==> src/rtl/sevseg_pkg.sv <==
// Shared constants, types and helpers for the 8-digit seven-segment scan path.
package sevseg_pkg;

    localparam int NUM_DIGITS = 8;
    localparam int DIGIT_W    = 4;
    localparam int NUM_SRC    = 3;
    localparam int IDX_W      = $clog2(NUM_DIGITS);
    localparam int SRC_W      = $clog2(NUM_SRC);
    localparam int SNAP_W     = NUM_DIGITS * DIGIT_W;

    localparam logic [NUM_DIGITS-1:0] ANODE_OFF = 8'hFF;

    typedef enum logic {
        IDLE  = 1'b0,
        OWNED = 1'b1
    } state_e;

    // Active-low anodes: exactly the selected digit is pulled low.
    function automatic logic [NUM_DIGITS-1:0] anode_onecold(input logic [IDX_W-1:0] idx);
        anode_onecold = ~(NUM_DIGITS'(1) << idx);
    endfunction

    // Index of the lowest set bit, i.e. the highest-priority requester.
    function automatic logic [SRC_W-1:0] lowest_set(input logic [NUM_SRC-1:0] v);
        lowest_set = '0;
        for (int s = NUM_SRC - 1; s >= 0; s--) begin
            if (v[s]) lowest_set = SRC_W'(s);
        end
    endfunction

endpackage

==> src/rtl/sevseg_scan_arbiter_if.sv <==
// Client-facing bundle of the scan arbiter: request/grant, source data and display outputs.
interface sevseg_scan_arbiter_if;
    import sevseg_pkg::*;

    // src_req is a level: a source holds it for as long as it wants the display and
    // drops it to release. src_gnt is one-hot (or 0 when idle) and only changes at a
    // frame end, so a source may treat its grant bit as stable for a whole frame.
    logic [NUM_SRC-1:0]            src_req;
    logic [NUM_SRC*SNAP_W-1:0]     src_data;
    logic [NUM_SRC*NUM_DIGITS-1:0] src_blank;
    logic [NUM_SRC-1:0]            src_gnt;
    logic [NUM_DIGITS-1:0]         an;
    logic [DIGIT_W-1:0]            digit;
    logic                          frame_tick;
    logic [SRC_W-1:0]              active_src;
    state_e                        dbg_state;

    modport master (
        output src_req, src_data, src_blank,
        input  src_gnt, an, digit, frame_tick, active_src, dbg_state
    );

    modport slave (
        input  src_req, src_data, src_blank,
        output src_gnt, an, digit, frame_tick, active_src, dbg_state
    );

endinterface

==> src/rtl/sevseg_scan_timer.sv <==
// Free-running digit scan timer: prescaler plus digit index, with step and frame-end strobes.
module sevseg_scan_timer
    import sevseg_pkg::*;
#(
    parameter int SCAN_DIV = 50000
) (
    input  logic             clk,
    input  logic             rst,
    output logic             step_o,
    output logic [IDX_W-1:0] idx_o,
    output logic             frame_end_o
);

    localparam int PW = $clog2(SCAN_DIV);

    logic [PW-1:0]    presc_q, presc_d;
    logic [IDX_W-1:0] idx_q, idx_d;

    assign step_o      = (presc_q == PW'(SCAN_DIV - 1));
    assign frame_end_o = step_o && (idx_q == IDX_W'(NUM_DIGITS - 1));
    assign idx_o       = idx_q;

    // NUM_DIGITS is a power of two, so the index wraps 7->0 by natural overflow.
    always_comb begin
        presc_d = step_o ? '0 : presc_q + PW'(1);
        idx_d   = step_o ? idx_q + IDX_W'(1) : idx_q;
    end

    always_ff @(posedge clk) begin
        if (rst) begin
            presc_q <= '0;
            idx_q   <= '0;
        end else begin
            presc_q <= presc_d;
            idx_q   <= idx_d;
        end
    end

endmodule

==> src/rtl/sevseg_scan_arbiter.sv <==
// Seven-segment scan controller: fixed-priority arbiter with minimum hold, per-frame
// snapshot of the owner's digits and blank mask, and registered anode/digit drive.
module sevseg_scan_arbiter
    import sevseg_pkg::*;
#(
    parameter int SCAN_DIV    = 50000,
    parameter int HOLD_FRAMES = 4
) (
    input logic                  clk,
    input logic                  rst,
    sevseg_scan_arbiter_if.slave bus
);

    localparam int HW = $clog2(HOLD_FRAMES + 1);

    logic             step;
    logic             frame_end;
    logic [IDX_W-1:0] idx;
    logic [IDX_W-1:0] idx_nx;

    state_e                state_q, state_d;
    logic [SRC_W-1:0]      owner_q, owner_d;
    logic [HW-1:0]         hold_q, hold_d;
    logic [SNAP_W-1:0]     data_q, data_d;
    logic [NUM_DIGITS-1:0] blank_q, blank_d;
    logic [NUM_DIGITS-1:0] an_q, an_d;
    logic [DIGIT_W-1:0]    digit_q, digit_d;
    logic [NUM_SRC-1:0]    gnt_q, gnt_d;

    logic [NUM_SRC-1:0] own_mask;
    logic [NUM_SRC-1:0] others;
    logic [NUM_SRC-1:0] higher;

    sevseg_scan_timer #(
        .SCAN_DIV(SCAN_DIV)
    ) u_timer (
        .clk        (clk),
        .rst        (rst),
        .step_o     (step),
        .idx_o      (idx),
        .frame_end_o(frame_end)
    );

    assign idx_nx   = idx + IDX_W'(1);
    assign own_mask = NUM_SRC'(1) << owner_q;
    assign others   = bus.src_req & ~own_mask;
    assign higher   = bus.src_req & (own_mask - NUM_SRC'(1));

    always_comb begin
        state_d = state_q;
        owner_d = owner_q;
        hold_d  = hold_q;
        data_d  = data_q;
        blank_d = blank_q;
        an_d    = an_q;
        digit_d = digit_q;
        gnt_d   = gnt_q;

        if (frame_end) begin
            unique case (state_q)
                IDLE: begin
                    if (|bus.src_req) begin
                        state_d = OWNED;
                        owner_d = lowest_set(bus.src_req);
                        hold_d  = '0;
                    end
                end
                OWNED: begin
                    if (!bus.src_req[owner_q]) begin
                        hold_d = '0;
                        if (|others) begin
                            owner_d = lowest_set(others);
                        end else begin
                            state_d = IDLE;
                        end
                    end else if (hold_q < HW'(HOLD_FRAMES)) begin
                        hold_d = hold_q + HW'(1);
                    end else if (|higher) begin
                        owner_d = lowest_set(higher);
                        hold_d  = '0;
                    end
                end
                default: state_d = IDLE;
            endcase

            // Capture the incoming owner's frame so mid-frame source edits stay hidden.
            for (int s = 0; s < NUM_SRC; s++) begin
                if (owner_d == SRC_W'(s)) begin
                    data_d  = bus.src_data[s*SNAP_W +: SNAP_W];
                    blank_d = bus.src_blank[s*NUM_DIGITS +: NUM_DIGITS];
                end
            end
            gnt_d = (state_d == OWNED) ? (NUM_SRC'(1) << owner_d) : '0;
        end

        // Outputs are computed for the digit about to be lit, so they land on the
        // same edge as the index change (and as the grant change on a handover).
        if (step) begin
            if (state_d == OWNED) begin
                an_d    = anode_onecold(idx_nx) | {NUM_DIGITS{blank_d[idx_nx]}};
                digit_d = data_d[{idx_nx, 2'b00} +: DIGIT_W];
            end else begin
                an_d    = ANODE_OFF;
                digit_d = '0;
            end
        end
    end

    always_ff @(posedge clk) begin
        if (rst) begin
            state_q <= IDLE;
            owner_q <= '0;
            hold_q  <= '0;
            data_q  <= '0;
            blank_q <= '0;
            an_q    <= ANODE_OFF;
            digit_q <= '0;
            gnt_q   <= '0;
        end else begin
            state_q <= state_d;
            owner_q <= owner_d;
            hold_q  <= hold_d;
            data_q  <= data_d;
            blank_q <= blank_d;
            an_q    <= an_d;
            digit_q <= digit_d;
            gnt_q   <= gnt_d;
        end
    end

    assign bus.src_gnt    = gnt_q;
    assign bus.an         = an_q;
    assign bus.digit      = digit_q;
    assign bus.frame_tick = frame_end;
    assign bus.active_src = owner_q;
    assign bus.dbg_state  = state_q;

endmodule

==> src/flat_wrapper.sv <==
// flat-port wrapper written by rule: the top's interface ports become plain ports
module sevseg_scan_arbiter_flat import sevseg_pkg::*;
#(
    parameter int SCAN_DIV    = 50000,
    parameter int HOLD_FRAMES = 4
)
  (clk, rst, bus_src_req, bus_src_data, bus_src_blank, bus_src_gnt, bus_an, bus_digit, bus_frame_tick, bus_active_src, bus_dbg_state);
  sevseg_scan_arbiter_if bus_i ();
  input logic clk;
  input logic rst;
  input wire logic [$bits(bus_i.src_req)-1:0] bus_src_req;
  input wire logic [$bits(bus_i.src_data)-1:0] bus_src_data;
  input wire logic [$bits(bus_i.src_blank)-1:0] bus_src_blank;
  output wire logic [$bits(bus_i.src_gnt)-1:0] bus_src_gnt;
  output wire logic [$bits(bus_i.an)-1:0] bus_an;
  output wire logic [$bits(bus_i.digit)-1:0] bus_digit;
  output wire logic [$bits(bus_i.frame_tick)-1:0] bus_frame_tick;
  output wire logic [$bits(bus_i.active_src)-1:0] bus_active_src;
  output wire logic [$bits(bus_i.dbg_state)-1:0] bus_dbg_state;
  assign bus_i.src_req = bus_src_req;
  assign bus_i.src_data = bus_src_data;
  assign bus_i.src_blank = bus_src_blank;
  assign bus_src_gnt = bus_i.src_gnt;
  assign bus_an = bus_i.an;
  assign bus_digit = bus_i.digit;
  assign bus_frame_tick = bus_i.frame_tick;
  assign bus_active_src = bus_i.active_src;
  assign bus_dbg_state = bus_i.dbg_state;
  sevseg_scan_arbiter #(.SCAN_DIV(SCAN_DIV), .HOLD_FRAMES(HOLD_FRAMES)) u_core (.clk(clk), .rst(rst), .bus(bus_i));
endmodule
==> config.mk <==
export PLATFORM = asap7
export DESIGN_NAME = sevseg_scan_arbiter_flat
export DESIGN_NICKNAME = d
export VERILOG_FILES = /design/src/rtl/sevseg_pkg.sv /design/src/rtl/sevseg_scan_arbiter_if.sv /design/src/rtl/sevseg_scan_timer.sv /design/src/rtl/sevseg_scan_arbiter.sv /design/src/flat_wrapper.sv
export SDC_FILE = /design/constraint.sdc
export NUM_CORES = 1
export LEC_CHECK = 0
export BUFFER_PORTS_ARGS = -buffer_cell BUFx4_ASAP7_75t_R
export CORE_UTILIZATION = 40
export CORNER = BC
export DETAILED_ROUTE_END_ITERATION = 7
export PLACE_DENSITY = 0.66
export SLEW_MARGIN = 40
export SYNTH_ARGS = -nofsm -noshare
export SYNTH_HDL_FRONTEND = slang
export SYNTH_SLANG_ARGS = --single-unit
export TNS_END_PERCENT = 1
==> constraint.sdc <==
# times in ps, capacitances in fF
create_clock -name clk -period 440 [get_ports clk]
set_clock_uncertainty 10 [all_clocks]
set_input_delay 44 -clock clk [delete_from_list [all_inputs] [get_ports clk]]
set_output_delay 44 -clock clk [all_outputs]
set_load 2 [all_outputs]
**Yosys cells after proc, flatten, opt, wreduce, memory -nomap -nowiden**

Cells that the tools add are included.
Widths: inputs -> output; s select.

- Output and inout bits: 19
- Logic and storage cells: 82
- Bits of input ports: 125
- Register bits: 80

- Add/subtract/negate cells: 4
- Eq/ne operators: 6
- Shift-type cells: 4
- Muxes and demuxes: 42
- $lt $le $gt $ge: 3
- Bitwise logic cells: 6
- Reduce and logical (&&, ||, !) cells: 7

Operators with widths:

| operator | count |
|---|---|
| $mux 32 | 4 |
| $mux 8 | 5 |
| $shiftx 32x6->4 | 1 |
| $mux 2 | 15 |
| $add 16x1->16 const B | 1 |
| $eq 16x16->1 const B | 1 |
| $mux 3 | 5 |
| $reduce_or 3->1 | 3 |
| $not 8->8 | 1 |
| $or 8x8->8 | 1 |
| $shl 1x3->8 const A | 1 |
| $mux 1 | 7 |
| $add 3x1->3 const B | 2 |
| $and 3x3->3 | 2 |
| $pmux 3 s2 | 1 |
| $shl 1x2->3 const A | 2 |
| $lt 3x4->1 const B | 1 |
| $mux 4 | 1 |
| $ne 4x4->1 const B | 1 |
| $pmux 2 s2 | 1 |
| $bmux 1 s3 | 1 |
| $eq 3x3->1 const B | 1 |
| $lt 2x3->1 const B | 1 |
| $lt 3x3->1 const B | 1 |
| 12 further kinds | 12 |

**Logic depth before layout (Yosys ltp)**

Gate-level depths: netlist of the first run.

- Word-level depth: 20
- Depth in mapped cells: 12
- Gate-level depth less buffers: 11

**Cells and area by module**

Synthesis of the first run repeated with hierarchy kept, for this count alone.

- Cells, all modules: 797
- Area, all modules: 92.175 sq um

By module, submodules not included:

| module | sequential area each (sq um) | instances | cells each | area each (sq um) |
|---|---|---|---|---|
| sevseg_scan_arbiter | 17.788 | 1 | 708 | 79.403 |
| sevseg_scan_timer | 5.540 | 1 | 89 | 12.772 |

**Worst setup path after synthesis of the first run**

Ideal clock, no wire load.

- Path type: register to register
- Start point: register u_core.owner_q[0], in the netlist u_core.bus.active_src[0]
- End point: register u_core.an_q[7], in the netlist u_core.bus.an[7]
- Data arrival time: 302.7 ps
- Library setup time: 8.0 ps
- Clock period less this slack: 320.7 ps
- Cell stages (with the launch flop): 12
- Buffers on the path: 2
- Setup slack: 119.3 ps
- Data required time: 422.0 ps
- Cell sequence: DFFHQNx1 INVx3 OR5x1 AO32x1 BUFx3 OR4x2 BUFx6f OA33x2 AO33x2 AO211x2 OR2x2 OA22x2

- Word-level cells in the longest chain between the ends: 20
- Elaborated cells on any way between the ends: 38
- Classes of those cells: add/sub (1); eq/ne (2); shift (1); mux (27); bitwise (4); reduce/logical (3)

RTL lines:

| element | RTL line | source |
|---|---|---|
| start: declaration | sevseg_scan_arbiter.sv:22 | `logic [SRC_W-1:0] owner_q, owner_d;` |
| start signal: assignment | sevseg_scan_arbiter.sv:121 | `owner_q <= owner_d;` |
| $shl 1x2->3 | sevseg_scan_arbiter.sv:45 | `assign own_mask = NUM_SRC'(1) << owner_q;` |
| $sub 3x1->3 | sevseg_scan_arbiter.sv:47 | `assign higher = bus.src_req & (own_mask - NUM_SRC'(1));` |
| $and 3x3->3 | sevseg_scan_arbiter.sv:47 |  |
| $mux 2 (3 in series) | sevseg_pkg.sv:27 | `if (v[s]) lowest_set = SRC_W'(s);` |
| $mux 2 | sevseg_scan_arbiter.sv:78 | `end else if (\|higher) begin` |
| $mux 2 | sevseg_scan_arbiter.sv:76 | `end else if (hold_q < HW'(HOLD_FRAMES)) begin` |
| $mux 2 | sevseg_scan_arbiter.sv:69 | `if (!bus.src_req[owner_q]) begin` |
| $pmux 2 s2 | sevseg_scan_arbiter.sv:60 | `unique case (state_q)` |
| $mux 2 | sevseg_scan_arbiter.sv:59 | `if (frame_end) begin` |
| $logic_not 2->1 | sevseg_scan_arbiter.sv:88 | `if (owner_d == SRC_W'(s)) begin` |
| $mux 8 (3 in series) | sevseg_scan_arbiter.sv:88 |  |
| $mux 8 | sevseg_scan_arbiter.sv:59 |  |
| $bmux 1 s3 | sevseg_scan_arbiter.sv:100 | `an_d = anode_onecold(idx_nx) \| {NUM_DIGITS{blank_d[idx_nx]}};` |
| $mux 1 (not written as such) | sevseg_scan_arbiter.sv:100 |  |
| $or 8x8->8 | sevseg_scan_arbiter.sv:100 |  |
| $mux 8 (*) | sevseg_scan_arbiter.sv:99 | `if (state_d == OWNED) begin` |
| end signal: assignment | sevseg_scan_arbiter.sv:125 | `an_q <= an_d;` |
| end: declaration | sevseg_scan_arbiter.sv:26 | `logic [NUM_DIGITS-1:0] an_q, an_d;` |

Every way passes the cells marked *; elsewhere a longest branch is shown, timed or not. The select of a mux whose other input is x is not followed.
A chain may end at the register's enable or synchronous reset.

**Worst setup path after layout of the first run**

- Start point: register u_core.u_timer.presc_q[10]
- End point: output port bus_frame_tick

- Word-level cells in the longest chain between the ends: 2

RTL lines:

| element | RTL line | source |
|---|---|---|
| start: declaration | sevseg_scan_timer.sv:16 | `logic [PW-1:0] presc_q, presc_d;` |
| start signal: assignment | sevseg_scan_timer.sv:34 | `presc_q <= presc_d;` |
| $eq 16x16->1 | sevseg_scan_timer.sv:19 | `assign step_o = (presc_q == PW'(SCAN_DIV - 1));` |
| $logic_and 1x1->1 | sevseg_scan_timer.sv:20 | `assign frame_end_o = step_o && (idx_q == IDX_W'(NUM_DIGITS - 1));` |
| end: declaration | flat_wrapper.sv:17 | `output wire logic [$bits(bus_i.frame_tick)-1:0] bus_frame_tick;` |

No other way between the ends.

==> run summary, run 1 <==
P_leak -> 63.1 nW
Relative slew slack -> 0.559
Comb pwr share -> 0.172
Netlist cell types -> 41
Switching Share -> 0.240
Setup ws final -> 66.4 ps
Period minus WS final -> 374 ps
Fraction of layout cells with a size suffix above 1 -> 0.396
Final Slew Violations -> 0
Initial Util -> 0.407
Worst slew pin tran -> 141 ps
Critical-path cell list -> AND2x2 -> AND5x1 -> AND3x1 -> NAND2x1 -> INVx1 -> BUFx3 -> BUFx4
Status -> finished, final reports clean
CTS Buf Count -> 9
Cell Int Power -> 0.428 mW
IO Pins -> 144
Core Rows -> 51
Final GP Congestion -> 0.573
Critical Path Fanout Max -> 14
Largest net degree at the start of global routing -> 34
Syn Nets -> 767
Die width -> 15.9 um
Fmax -> 2680 MHz
H-tree depth -> 3
Power Density -> 5940 mW/mm2
Fin area -> 94.9 um2
Core region area -> 191 um2
Post-route ant nets -> 0
Initial DRC count -> 251
Slowest cell on crit path -> DFFHQNx1
Clock Pin Slew Worst Setup and Hold Paths -> 18 ps
Nets -> 890
Gate Count Post-Synth -> 642
Area growth syn-to-layout -> 22.1%
CP peak stage delay -> 52 ps
Final Hold Viols -> 0
Netlist Area Pre-Place -> 77.7 um2
Vias/cell -> 7.75
Final Cycle Share -> 0.849
Synth Warn # -> 1
Critical path's top delay family -> simple AND/OR/NAND/NOR gates
Crit path launch type -> flip-flop
DRT Wirelength -> 2.13 mm
Final setup TNS -> 0 ps
P_sw -> 0.135 mW
Final setup vio count -> 0
GRT overflow -> 0
Flop pwr share -> 0.488
Bufs and invs on worst path -> 3
Clk buf depth -> 2
Worst Path Arrival -> 320 ps
RSZ-0062 raised after global routing -> no
TritonCTS clock tree -> built
Peak supply drop -> 1.78 mV
Drt wl/cell -> 2.44 um
Drt first pass iters -> 4
First-pass GRT wire length -> 3.23 mm
Avg Inst Size Synth -> 0.121 um2
Die area -> 254 um2
Clock network fraction of total power -> 0.340
Hold Path Class -> in -> reg
Vias -> 6,754
HPWL Detailed -> 1.64 mm
Clock latency on the worst-skew pair -> 49 ps
Number of remaining DRC errors -> 0
Cell Area, Placed -> 93.1 um2
CTS Hold Bufs -> 0
Design Power -> 0.564 mW
Antenna cells -> 0
CTS root buf -> BUFx4
Vias in the first global route -> 6,329
Die height -> 15.9 um
GRT Total Usage -> 0.101
Hold slack -> 11.5 ps
Crit. End Element -> output pin
Layout Cells excl Fill -> 872
Post_cts resized -> 0
Seq/Total Area, Yosys -> 0.300
Clk sinks -> 80
WS Path Type -> reg -> out
Post-CTS setup repair buffer count -> 0
Core Util, Final -> 0.497
Inst Count DP -> 856
Place WS -> 75.6 ps
FF+latch count, synth -> 80
Total of max-cap violations -> 0
Port bufs -> 143
CP required -> 386 ps
## flip-flops by register name, indices dropped and copies added, names as in the netlist
signal / cells
u_core.bus.src_gnt: 3
u_core.bus.an: 8
u_core.bus.digit: 4
u_core.hold_q: 3
u_core.blank_q: 8
u_core.data_q: 32
u_core.bus.active_src: 2
u_core.bus.dbg_state: 1
u_core.u_timer.presc_q: 16
u_core.u_timer.idx_o: 3
## cell families after synthesis
| group | after synthesis | synth area share |
|---|---|---|
| xor+xnor | 4 | 0.00825 |
| compound gates | 188 | 0.304 |
| simple gates | 257 | 0.303 |
| flops | 80 | 0.300 |
| buf+inv | 113 | 0.0840 |
## layout make-up
cell class	count	area, um2
Sequential cell	80	23.3
Multi-Input combinational cell	449	47.9
Clock inverter	1	0.0729
Tap cell	102	2.97
Inverter	66	2.93
Clock buffer	15	1.76
Fill cell	1005	96.2
Timing Repair Buffer	159	16.0
## power groups by stage
| stage | combinational (mW) | clock (mW) | sequential, mW |
|---|---|---|---|
| 2_1_floorplan | 0.0513 | 0 | 0.285 |
| 3_3_place_gp | 0.0964 | 0 | 0.286 |
| 3_5_place_dp | 0.0966 | 0 | 0.286 |
| 4_1_cts | 0.0969 | 0.193 | 0.275 |
| 5_1_grt | 0.100 | 0.201 | 0.275 |
| 6_report | 0.0971 | 0.191 | 0.275 |
## worst register-to-register path, delay by kind of cell, from the launching register on
family / cells / stage delay, ps
simple gates: 4 / 149
buf+inv: 2 / 46
flops: 1 / 52
compound gates: 5 / 103
## cell usage in the layout, fill, tap and decap left out, types with 12 or more instances in the layout
master	instances
BUFx4	152
AO21x1	32
OR4x1	13
BUFx3	16
INVx1	64
DFFHQNx1	80
OA21x2	24
NOR2x1	25
NAND2x1	29
OR2x2	13
AO22x1	13
AOI22x1	19
AND3x1	78
OA22x2	17
OR3x1	41
OA211x2	21
AO221x1	12
AND4x1	13
AND2x2	32
## cells in the mapped netlist, drive strengths merged
cell    instances  share of area
AO32            7          0.011
AO221          12          0.023
AOI21          11          0.017
AOI22          19          0.036
AO21           32          0.036
AND3           78          0.088
NOR2           25          0.028
XOR2            2         0.0041
OAI21          10          0.015
OR4            15          0.020
AO211           4          0.012
OAI22           2         0.0038
OA33            5         0.0094
OR5             1         0.0015
AND2           32          0.036
AND4           13          0.017
OA221           1         0.0030
INV            66          0.038
OA211          21          0.032
OR3            41          0.046
NAND2          29          0.033
NOR3            5          0.010
BUF            47          0.046
AOI221          4          0.011
AO22           13          0.022
AOI211          1         0.0023
OR2            13          0.015
OA22           17          0.032
AO33            4         0.0075
XNOR2           2         0.0041
AND5            2         0.0030
NAND3           3         0.0062
OA31            1         0.0028
DFFHQN         80           0.30
OA21           24          0.032
## final timing paths
check,endpoint,start,slack [ps],depth (start not counted)
min reg2reg,u_core.data_q[23],u_core.data_q[23],34,2
max reg2reg,u_core.bus.digit[2],u_core.u_timer.presc_q[10],68,11
min,u_core.data_q[16],bus_src_data[80],12,3
max,bus_frame_tick,u_core.u_timer.presc_q[10],66,7
## metal layers
| metal | global-route usage | routed length [um] |
|---|---|---|
| M7 | 0 | 0 |
| M6 | 0 | 2 |
| M5 | 0.0315 | 90 |
| M4 | 0.0358 | 245 |
| M3 | 0.196 | 984 |
| M2 | 0.229 | 805 |
Power figures use the tool's default switching activity.
==> run 2: changes to the inputs <==
--- a/config.mk
+++ b/config.mk
@@ -5,11 +5,12 @@
 export SDC_FILE = /design/constraint.sdc
 export NUM_CORES = 1
 export LEC_CHECK = 0
+export ABC_AREA = 1
 export BUFFER_PORTS_ARGS = -buffer_cell BUFx4_ASAP7_75t_R
 export CORE_UTILIZATION = 40
 export CORNER = BC
 export DETAILED_ROUTE_END_ITERATION = 7
-export PLACE_DENSITY = 0.66
+export PLACE_DENSITY = 0.67
 export SLEW_MARGIN = 40
 export SYNTH_ARGS = -nofsm -noshare
 export SYNTH_HDL_FRONTEND = slang
==> constraint.sdc (replaced) <==
# times in ps, capacitances in fF
create_clock -name clk -period 330 [get_ports clk]
set_clock_uncertainty 10 [all_clocks]
set_input_delay 33 -clock clk [delete_from_list [all_inputs] [get_ports clk]]
set_output_delay 33 -clock clk [all_outputs]
set_load 2 [all_outputs]
==> run 2 against run 1 <==
- register-to-register slack got worse by 55 ps
- critical path depth is 7 higher
- routed wire length rose by 0.47%
- critical endpoint is now u_core.bus.an[7]
==> run summary, run 2 <==
Status -> finished, final reports clean (unchanged)
Power Density -> 8240 mW/mm2 (was 5940 mW/mm2)
Core region area -> 208 um2 (was 191 um2)
Final Hold Viols -> 0 (unchanged)
R2R setup slack -> 13 ps (was 68 ps)
Fmax -> 3160 MHz
Worst Path Arrival -> 345 ps (was 320 ps)
Synth Warn # -> 1 (unchanged)
Peak supply drop -> 4.90 mV (was 1.78 mV)
IO Pins -> 144 (unchanged)
CTS Buf Count -> 9 (unchanged)
Gate Count Post-Synth -> 710 (was 642)
Hold slack -> 2.46 ps (was 11.5 ps)
GRT overflow -> 0 (unchanged)
Cell Area, Placed -> 102 um2 (was 93.1 um2)
WS Path Type -> reg -> reg (was reg -> out)
Core Util, Final -> 0.504 (was 0.497)
Fillers -> 1,122 (was 1,005)
Most frequent cell after synthesis -> NAND2x1 (was DFFHQNx1)
H-tree depth -> 3 (unchanged)
Bufs and invs on worst path -> 3 (unchanged)
Post-route ant nets -> 0 (unchanged)
Critical path's top delay family -> simple AND/OR/NAND/NOR gates (unchanged)
Post-CTS setup repair buffer count -> 0 (unchanged)
CP required -> 358 ps (was 386 ps)
Setup ws final -> 13.4 ps (was 66.4 ps)
Die height -> 16.6 um (was 15.9 um)
Commonest non-fill, non-tap cell in the layout -> BUFx4 (unchanged)
Hold Crit Depth -> 4 (was 3)
Fraction of layout cells with a size suffix above 1 -> 0.309 (was 0.396)
Syn Nets -> 835 (was 767)
Top reg by flops -> u_core.data_q (unchanged)
Crit. End Element -> flip-flop (was output pin)
Initial Util -> 0.409 (was 0.407)
Area growth syn-to-layout -> 23.4% (was 22.1%)
Final Cycle Share -> 0.959
Top post-synthesis cells by area -> DFFHQNx1, NAND2x1, OAI21x1 (was DFFHQNx1, AND3x1, OR3x1)
Synth cell count leaders -> NAND2x1, INVx1, DFFHQNx1, OAI21x1, NOR2x1 (was DFFHQNx1, AND3x1, INVx1, BUFx2, OR3x1)
Multi-input gate area -> 54.0 um2 (was 47.9 um2)
Vias in the first global route -> 6,213 (was 6,329)
CP peak stage delay -> 61 ps (was 52 ps)
Place WS -> 15.8 ps (was 75.6 ps)
Die area -> 275 um2 (was 254 um2)
Cell count along the critical path -> 14 (was 7)
CTS root buf -> BUFx4 (unchanged)
Relative slew slack -> 0.735 (was 0.559)
Reg-to-Reg End -> u_core.bus.an[7] (was u_core.bus.digit[2])
Period minus WS final -> 317 ps
Top Registers -> u_core.data_q x32, u_core.u_timer.presc_q x16 (unchanged)
Drt first pass iters -> 4 (unchanged)
Fin area -> 105 um2 (was 94.9 um2)
Design Power -> 0.864 mW (was 0.564 mW)
CTS Hold Bufs -> 2 (was 0)
Final GP Congestion -> 0.568 (was 0.573)
Total of max-cap violations -> 0 (unchanged)
Initial DRC count -> 118 (was 251)
Top_reg_cell synth -> DFFHQNx1 (unchanged)
Top cell type's share of synthesized area -> 0.275 (was 0.300)
DRT Wirelength -> 2.14 mm (was 2.13 mm)
FF/Latch Area -> 23.3 um2 (unchanged)
FFs w/ async S/R, synth -> 0 (unchanged)
HPWL Detailed -> 1.67 mm (was 1.64 mm)
Critical-path cell list -> NAND2x1 -> INVx1 -> OAI21x1 -> NAND3x1 -> AOI21x1 -> BUFx3 -> OAI21x1 -> NAND2x1 -> NOR2x1 -> NOR2x1 -> AOI21x1 -> NAND3x1 -> INVx2 -> AOI22x1 (was AND2x2 -> AND5x1 -> AND3x1 -> NAND2x1 -> INVx1 -> BUFx3 -> BUFx4)
Clock latency on the worst-skew pair -> 49 ps (about the same)
TritonCTS clock tree -> built (unchanged)
Reg2Reg Launch Point -> u_core.bus.active_src[0] (was u_core.u_timer.presc_q[10])
First-pass GRT wire length -> 3.28 mm (was 3.23 mm)
R2R depth -> 14 (was 11)
Netlist cell types -> 39 (was 41)
Clk buf depth -> 2 (unchanged)
Number of remaining DRC errors -> 0 (unchanged)
Vias -> 6,632 (was 6,754)
Clock Pin Slew Worst Setup and Hold Paths -> 20 ps (was 18 ps)
GRT Total Usage -> 0.0940 (was 0.101)
Worst slew pin tran -> 84.7 ps (was 141 ps)
Drt wl/cell -> 2.22 um (was 2.44 um)
Core Rows -> 53 (was 51)
Vias/cell -> 6.88 (was 7.75)
Largest net degree at the start of global routing -> 32 (was 34)
Hold Path Class -> in -> reg (unchanged)
Final setup vio count -> 0 (unchanged)
Seq/Total Area, Yosys -> 0.275 (was 0.300)
Hold EP -> u_core.blank_q[3] (was u_core.data_q[16])
Critical Path Fanout Max -> 24 (was 14)
RSZ-0062 raised after global routing -> no (unchanged)
Largest area contributor in the netlist -> DFFHQNx1 (unchanged)
Inst Count DP -> 945 (was 856)
Antenna cells -> 0 (unchanged)
P_leak -> 68.3 nW (was 63.1 nW)
Final Slew Violations -> 0 (unchanged)
Die width -> 16.6 um (was 15.9 um)
Netlist Area Pre-Place -> 84.9 um2 (was 77.7 um2)
Clk sinks -> 80 (unchanged)
Final setup TNS -> 0 ps (unchanged)
Crit path launch type -> flip-flop (unchanged)
Flip-flop count of the largest register after layout -> 32 (unchanged)
Port bufs -> 143 (unchanged)
Layout Cells excl Fill -> 964 (was 872)
Avg Inst Size Synth -> 0.120 um2 (was 0.121 um2)
FF+latch count, synth -> 80 (unchanged)
Min-Delay Startpoint -> bus_src_blank[3] (was bus_src_data[80])
Post_cts resized -> 0 (unchanged)
Most frequent cells in the layout -> BUFx4, NAND2x1, INVx1 (was BUFx4, DFFHQNx1, AND3x1)
Nets -> 978 (was 890)
Slowest cell on crit path -> DFFHQNx1 (unchanged)
## run 2: cell count changes after synthesis, moves of 13 or more
cell / previous run / this run
NAND3x1: 3 / 43
AO21x1: 32 / 46
NAND2x1: 29 / 99
NOR3x1: 5 / 18
OA211x2: 21 / 6
OR3x1: 41 / 1
BUFx2: 43 / 23
NOR2x1: 25 / 51
INVx1: 64 / 92
OAI21x1: 10 / 66
AND3x1: 78 / 36
AOI21x1: 11 / 24
OA22x2: 17 / 1
## run 2: power by group
part / total, mW / switching (mW) / internal (mW)
clock network: 0.353 / 0.138 / 0.215
logic: 0.145 / 0.0706 / 0.0748
registers: 0.365 / 0.000821 / 0.364
## run 2: layout make-up
class / count / share of cell area
multi-input cells: 493 / 0.516
clock inverters: 1 / 0.000696
well taps: 106 / 0.0295
repair buffers: 169 / 0.163
inverters: 100 / 0.0437
flip-flops and latches: 80 / 0.223
clock buffers: 15 / 0.0249
## run 2: metal layers
metal  up-vias  track usage  wire [um]
M7           -            0          0
M6           0            0          0
M5           0       0.0253         81
M4          85       0.0279        177
M3         353        0.184       1010
M2        3550        0.221        872
M1        2644            -          -
## run 2: cells by family after synthesis
logic type	share of synthesized area
AND/OR/NAND/NOR	0.359
XOR/XNOR	0.00378
AO/OA/AOI/OAI	0.272
buffers and inverters	0.0906
flip-flops	0.275
## run 2: tightest hold or removal path, stage by stage
cell,delay (ps)
BUFx4,17
AOI22x1,7
NAND2x1,7
AND3x1,11
## run 2: how the worst max path moves through the flow
stage,start,end
global route,u_core.bus.active_src[0],u_core.bus.an[6]
floorplan,u_core.bus.active_src[1],u_core.bus.an[1]
finish,u_core.bus.active_src[0],u_core.bus.an[7]
CTS,u_core.bus.active_src[0],u_core.bus.an[5]
global placement,u_core.bus.active_src[0],u_core.bus.an[5]
detailed placement,u_core.bus.active_src[0],u_core.bus.an[7]
==> run 3: changes to the inputs <==
--- a/config.mk
+++ b/config.mk
@@ -7,10 +7,12 @@
 export LEC_CHECK = 0
 export ABC_AREA = 1
 export BUFFER_PORTS_ARGS = -buffer_cell BUFx4_ASAP7_75t_R
-export CORE_UTILIZATION = 40
+export CELL_PAD_IN_SITES_DETAIL_PLACEMENT = 1
+export CELL_PAD_IN_SITES_GLOBAL_PLACEMENT = 2
+export CORE_UTILIZATION = 32
 export CORNER = BC
 export DETAILED_ROUTE_END_ITERATION = 7
-export PLACE_DENSITY = 0.67
+export PLACE_DENSITY = 0.82
 export SLEW_MARGIN = 40
 export SYNTH_ARGS = -nofsm -noshare
 export SYNTH_HDL_FRONTEND = slang
==> run 3 against run 2 <==
- non-clock buffer count is 3 higher
- routed wire length up 8.9%
- worst hold slack worse by 0.45 ps
- combinational power hardly changed
- clock-buffer cell count shrank 3
- sequential cell count is the same
- die area is 22% higher
- register-to-register slack about the same
- cell area fell by 0.64%
- clock power decreased by 39%
- largest cell class unchanged
==> run summary, run 3 (synthesis gave the netlist of run 2 again) <==
Status -> finished, final reports clean (unchanged)
P_leak -> 67.4 nW (was 68.3 nW)
M4 Use GR -> 0.0250 (was 0.0279)
Final Hold Viols -> 0 (unchanged)
M2 global-route usage -> 0.192 (was 0.221)
Cell Int Power -> 0.523 mW (was 0.654 mW)
Design Power -> 0.724 mW (was 0.864 mW)
Clock network fraction of total power -> 0.296 (was 0.409)
WS Path Type -> reg -> reg (unchanged)
Peak supply drop -> 2.23 mV (was 4.90 mV)
Number of remaining DRC errors -> 0 (unchanged)
Reg2Reg Launch Point -> u_core.bus.active_src[0] (unchanged)
Crit. End Element -> flip-flop (unchanged)
Die width -> 18.3 um (was 16.6 um)
Critical Path Fanout Max -> 19 (was 24)
CP required -> 356 ps (was 358 ps)
Multi-input gate area -> 54.0 um2 (unchanged)
Worst slew pin tran -> 92.9 ps (was 84.7 ps)
Critical Path End -> u_core.bus.an[1] (was u_core.bus.an[7])
Clock Pin Slew Worst Setup and Hold Paths -> 19 ps (was 20 ps)
Reg-to-Reg End -> u_core.bus.an[1] (was u_core.bus.an[7])
GRT Max-Usage Layer -> M2 (unchanged)
R2R depth -> 13 (was 14)
CTS root buf -> BUFx4 (unchanged)
IO Pins -> 144 (unchanged)
Hold Path Class -> in -> reg (unchanged)
Clk sinks -> 80 (unchanged)
GRT overflow -> 0 (unchanged)
DRT Wirelength -> 2.33 mm (was 2.14 mm)
Final Slew Violations -> 0 (unchanged)
R2R setup slack -> 12 ps (was 13 ps)
Top Registers -> u_core.data_q x32, u_core.u_timer.presc_q x16 (unchanged)
Vias/cell -> 6.79 (was 6.88)
Bufs and invs on worst path -> 4 (was 3)
RSZ-0062 raised after global routing -> no (unchanged)
Critical path's top delay family -> simple AND/OR/NAND/NOR gates (unchanged)
Vias in the first global route -> 6,576 (was 6,213)
GRT Total Usage -> 0.0840 (was 0.0940)
Final GP Congestion -> 0.550 (was 0.568)
Setup crit start -> u_core.bus.active_src[0] (unchanged)
Grt M3 use -> 0.169 (was 0.184)
Most frequent cells in the layout -> BUFx4, NAND2x1, INVx1 (unchanged)
Cell count along the critical path -> 13 (was 14)
Clock latency on the worst-skew pair -> 49 ps (about the same)
Relative slew slack -> 0.710 (was 0.735)
Core Rows -> 60 (was 53)
Total of max-cap violations -> 0 (unchanged)
Final setup TNS -> 0 ps (unchanged)
HPWL Detailed -> 1.87 mm (was 1.67 mm)
Period minus WS final -> 318 ps (was 317 ps)
TritonCTS clock tree -> built (unchanged)
H-tree depth -> 3 (unchanged)
Flip-flop count of the largest register after layout -> 32 (unchanged)
Crit path launch type -> flip-flop (unchanged)
CTS Buf Count -> 9 (unchanged)
Comb pwr share -> 0.200 (was 0.168)
Initial DRC count -> 117 (was 118)
Port bufs -> 143 (unchanged)
Hold slack -> 2.01 ps (was 2.46 ps)
Power Density -> 6960 mW/mm2 (was 8240 mW/mm2)
First-pass GRT wire length -> 3.55 mm (was 3.28 mm)
Post-route ant nets -> 0 (unchanged)
Vias -> 6,655 (was 6,632)
Fillers -> 1,694 (was 1,122)
Largest net degree at the start of global routing -> 32 (unchanged)
Top reg by flops -> u_core.data_q (unchanged)
Nets -> 981 (was 978)
FF/Latch Area -> 23.4 um2 (was 23.3 um2)
Worst Path Arrival -> 344 ps (was 345 ps)
Die height -> 18.3 um (was 16.6 um)
P_sw -> 0.201 mW (was 0.210 mW)
Fraction of layout cells with a size suffix above 1 -> 0.313 (was 0.309)
Core region area -> 263 um2 (was 208 um2)
Flop pwr share -> 0.504 (was 0.422)
Drt first pass iters -> 6 (was 4)
Clk buf depth -> 2 (unchanged)
CP peak stage delay -> 59 ps (was 61 ps)
Antenna cells -> 0 (unchanged)
Area growth syn-to-layout -> 22.6% (was 23.4%)
Drt wl/cell -> 2.38 um (was 2.22 um)
Critical-path cell list -> INVx4 -> AND3x4 -> NAND2x2 -> NAND3x2 -> INVx4 -> NAND3x1 -> BUFx3 -> OAI21x1 -> NOR3x1 -> NOR2x1 -> NAND3x1 -> INVx1 -> AOI22x1 (was NAND2x1 -> INVx1 -> OAI21x1 -> NAND3x1 -> AOI21x1 -> BUFx3 -> OAI21x1 -> NAND2x1 -> NOR2x1 -> NOR2x1 -> AOI21x1 -> NAND3x1 -> INVx2 -> AOI22x1)
Commonest non-fill, non-tap cell in the layout -> BUFx4 (unchanged)
Final setup vio count -> 0 (unchanged)
Die area -> 335 um2 (was 275 um2)
Fmax -> 3140 MHz (was 3160 MHz)
Initial Util -> 0.323 (was 0.409)
Final Cycle Share -> 0.964 (was 0.959)
Slowest cell on crit path -> DFFHQNx2 (was DFFHQNx1)
Switching Share -> 0.278 (was 0.243)
[run 3: how the worst min path moves through the flow]
stage / slack, ps / endpoint / startpoint / cells after the start
final: 2 / u_core.blank_q[0] / bus_src_blank[16] / 3
after CTS: 0.3 / u_core.blank_q[0] / bus_src_blank[16] / 3
after global routing: 0.3 / u_core.blank_q[0] / bus_src_blank[16] / 3
after detailed placement: 26 / u_core.bus.an[2] / u_core.bus.an[2] / 1
after global placement: 27 / u_core.bus.an[6] / u_core.bus.an[6] / 1
after floorplan: 25 / u_core.bus.an[7] / u_core.bus.an[7] / 1
[run 3: cell type report]
type	instances	share of cell area
Multi-Input combinational cell	493	0.519
Clock buffer	12	0.0113
Timing Repair Buffer	172	0.166
Sequential cell	80	0.224
Clock inverter	3	0.00210
Tap cell	120	0.0336
Inverter	100	0.0440
[run 3: repair_timing]
item | 4_1_cts | 5_1_grt
hold buffers | 1 | 0
setup buffers | 0 | 0
endpoints found under the hold margin | 1 | 0
resized for setup | 0 | 2
setup endpoints to repair | 0 | 2
[run 3: stage by stage]
step | instance area [um2] | instances | setup slack (ps) | utilization
after floorplan | 84.9 | 710 | 38.4 | -
after global placement | 103 | 964 | 16.4 | 0.390
after detailed placement | 103 | 964 | 13.5 | 0.390
after CTS | 104 | 980 | 9.18 | 0.395
after global routing | 104 | 980 | 0.758 | 0.395
final | 104 | 980 | 12.0 | 0.395
[run 3: tightest hold or removal path, stage by stage]
cell     delay, ps
BUFx4           16
OAI21x1         12
NOR3x1          10
[run 3: per-layer routing]
metal  wire length [um]  part of all wire
M2                  961              0.41
M3                 1120              0.48
M4                  163             0.070
M5                   83             0.036
M6                    0                 0
M7                    0                 0
[run 3: power groups by stage]
stage | clock network (mW) | logic, mW | registers (mW)
2_1_floorplan | 0 | 0.0783 | 0.379
6_report | 0.215 | 0.145 | 0.365
5_1_grt | 0.229 | 0.151 | 0.365
3_3_place_gp | 0 | 0.145 | 0.379
4_1_cts | 0.219 | 0.146 | 0.365
3_5_place_dp | 0 | 0.145 | 0.379
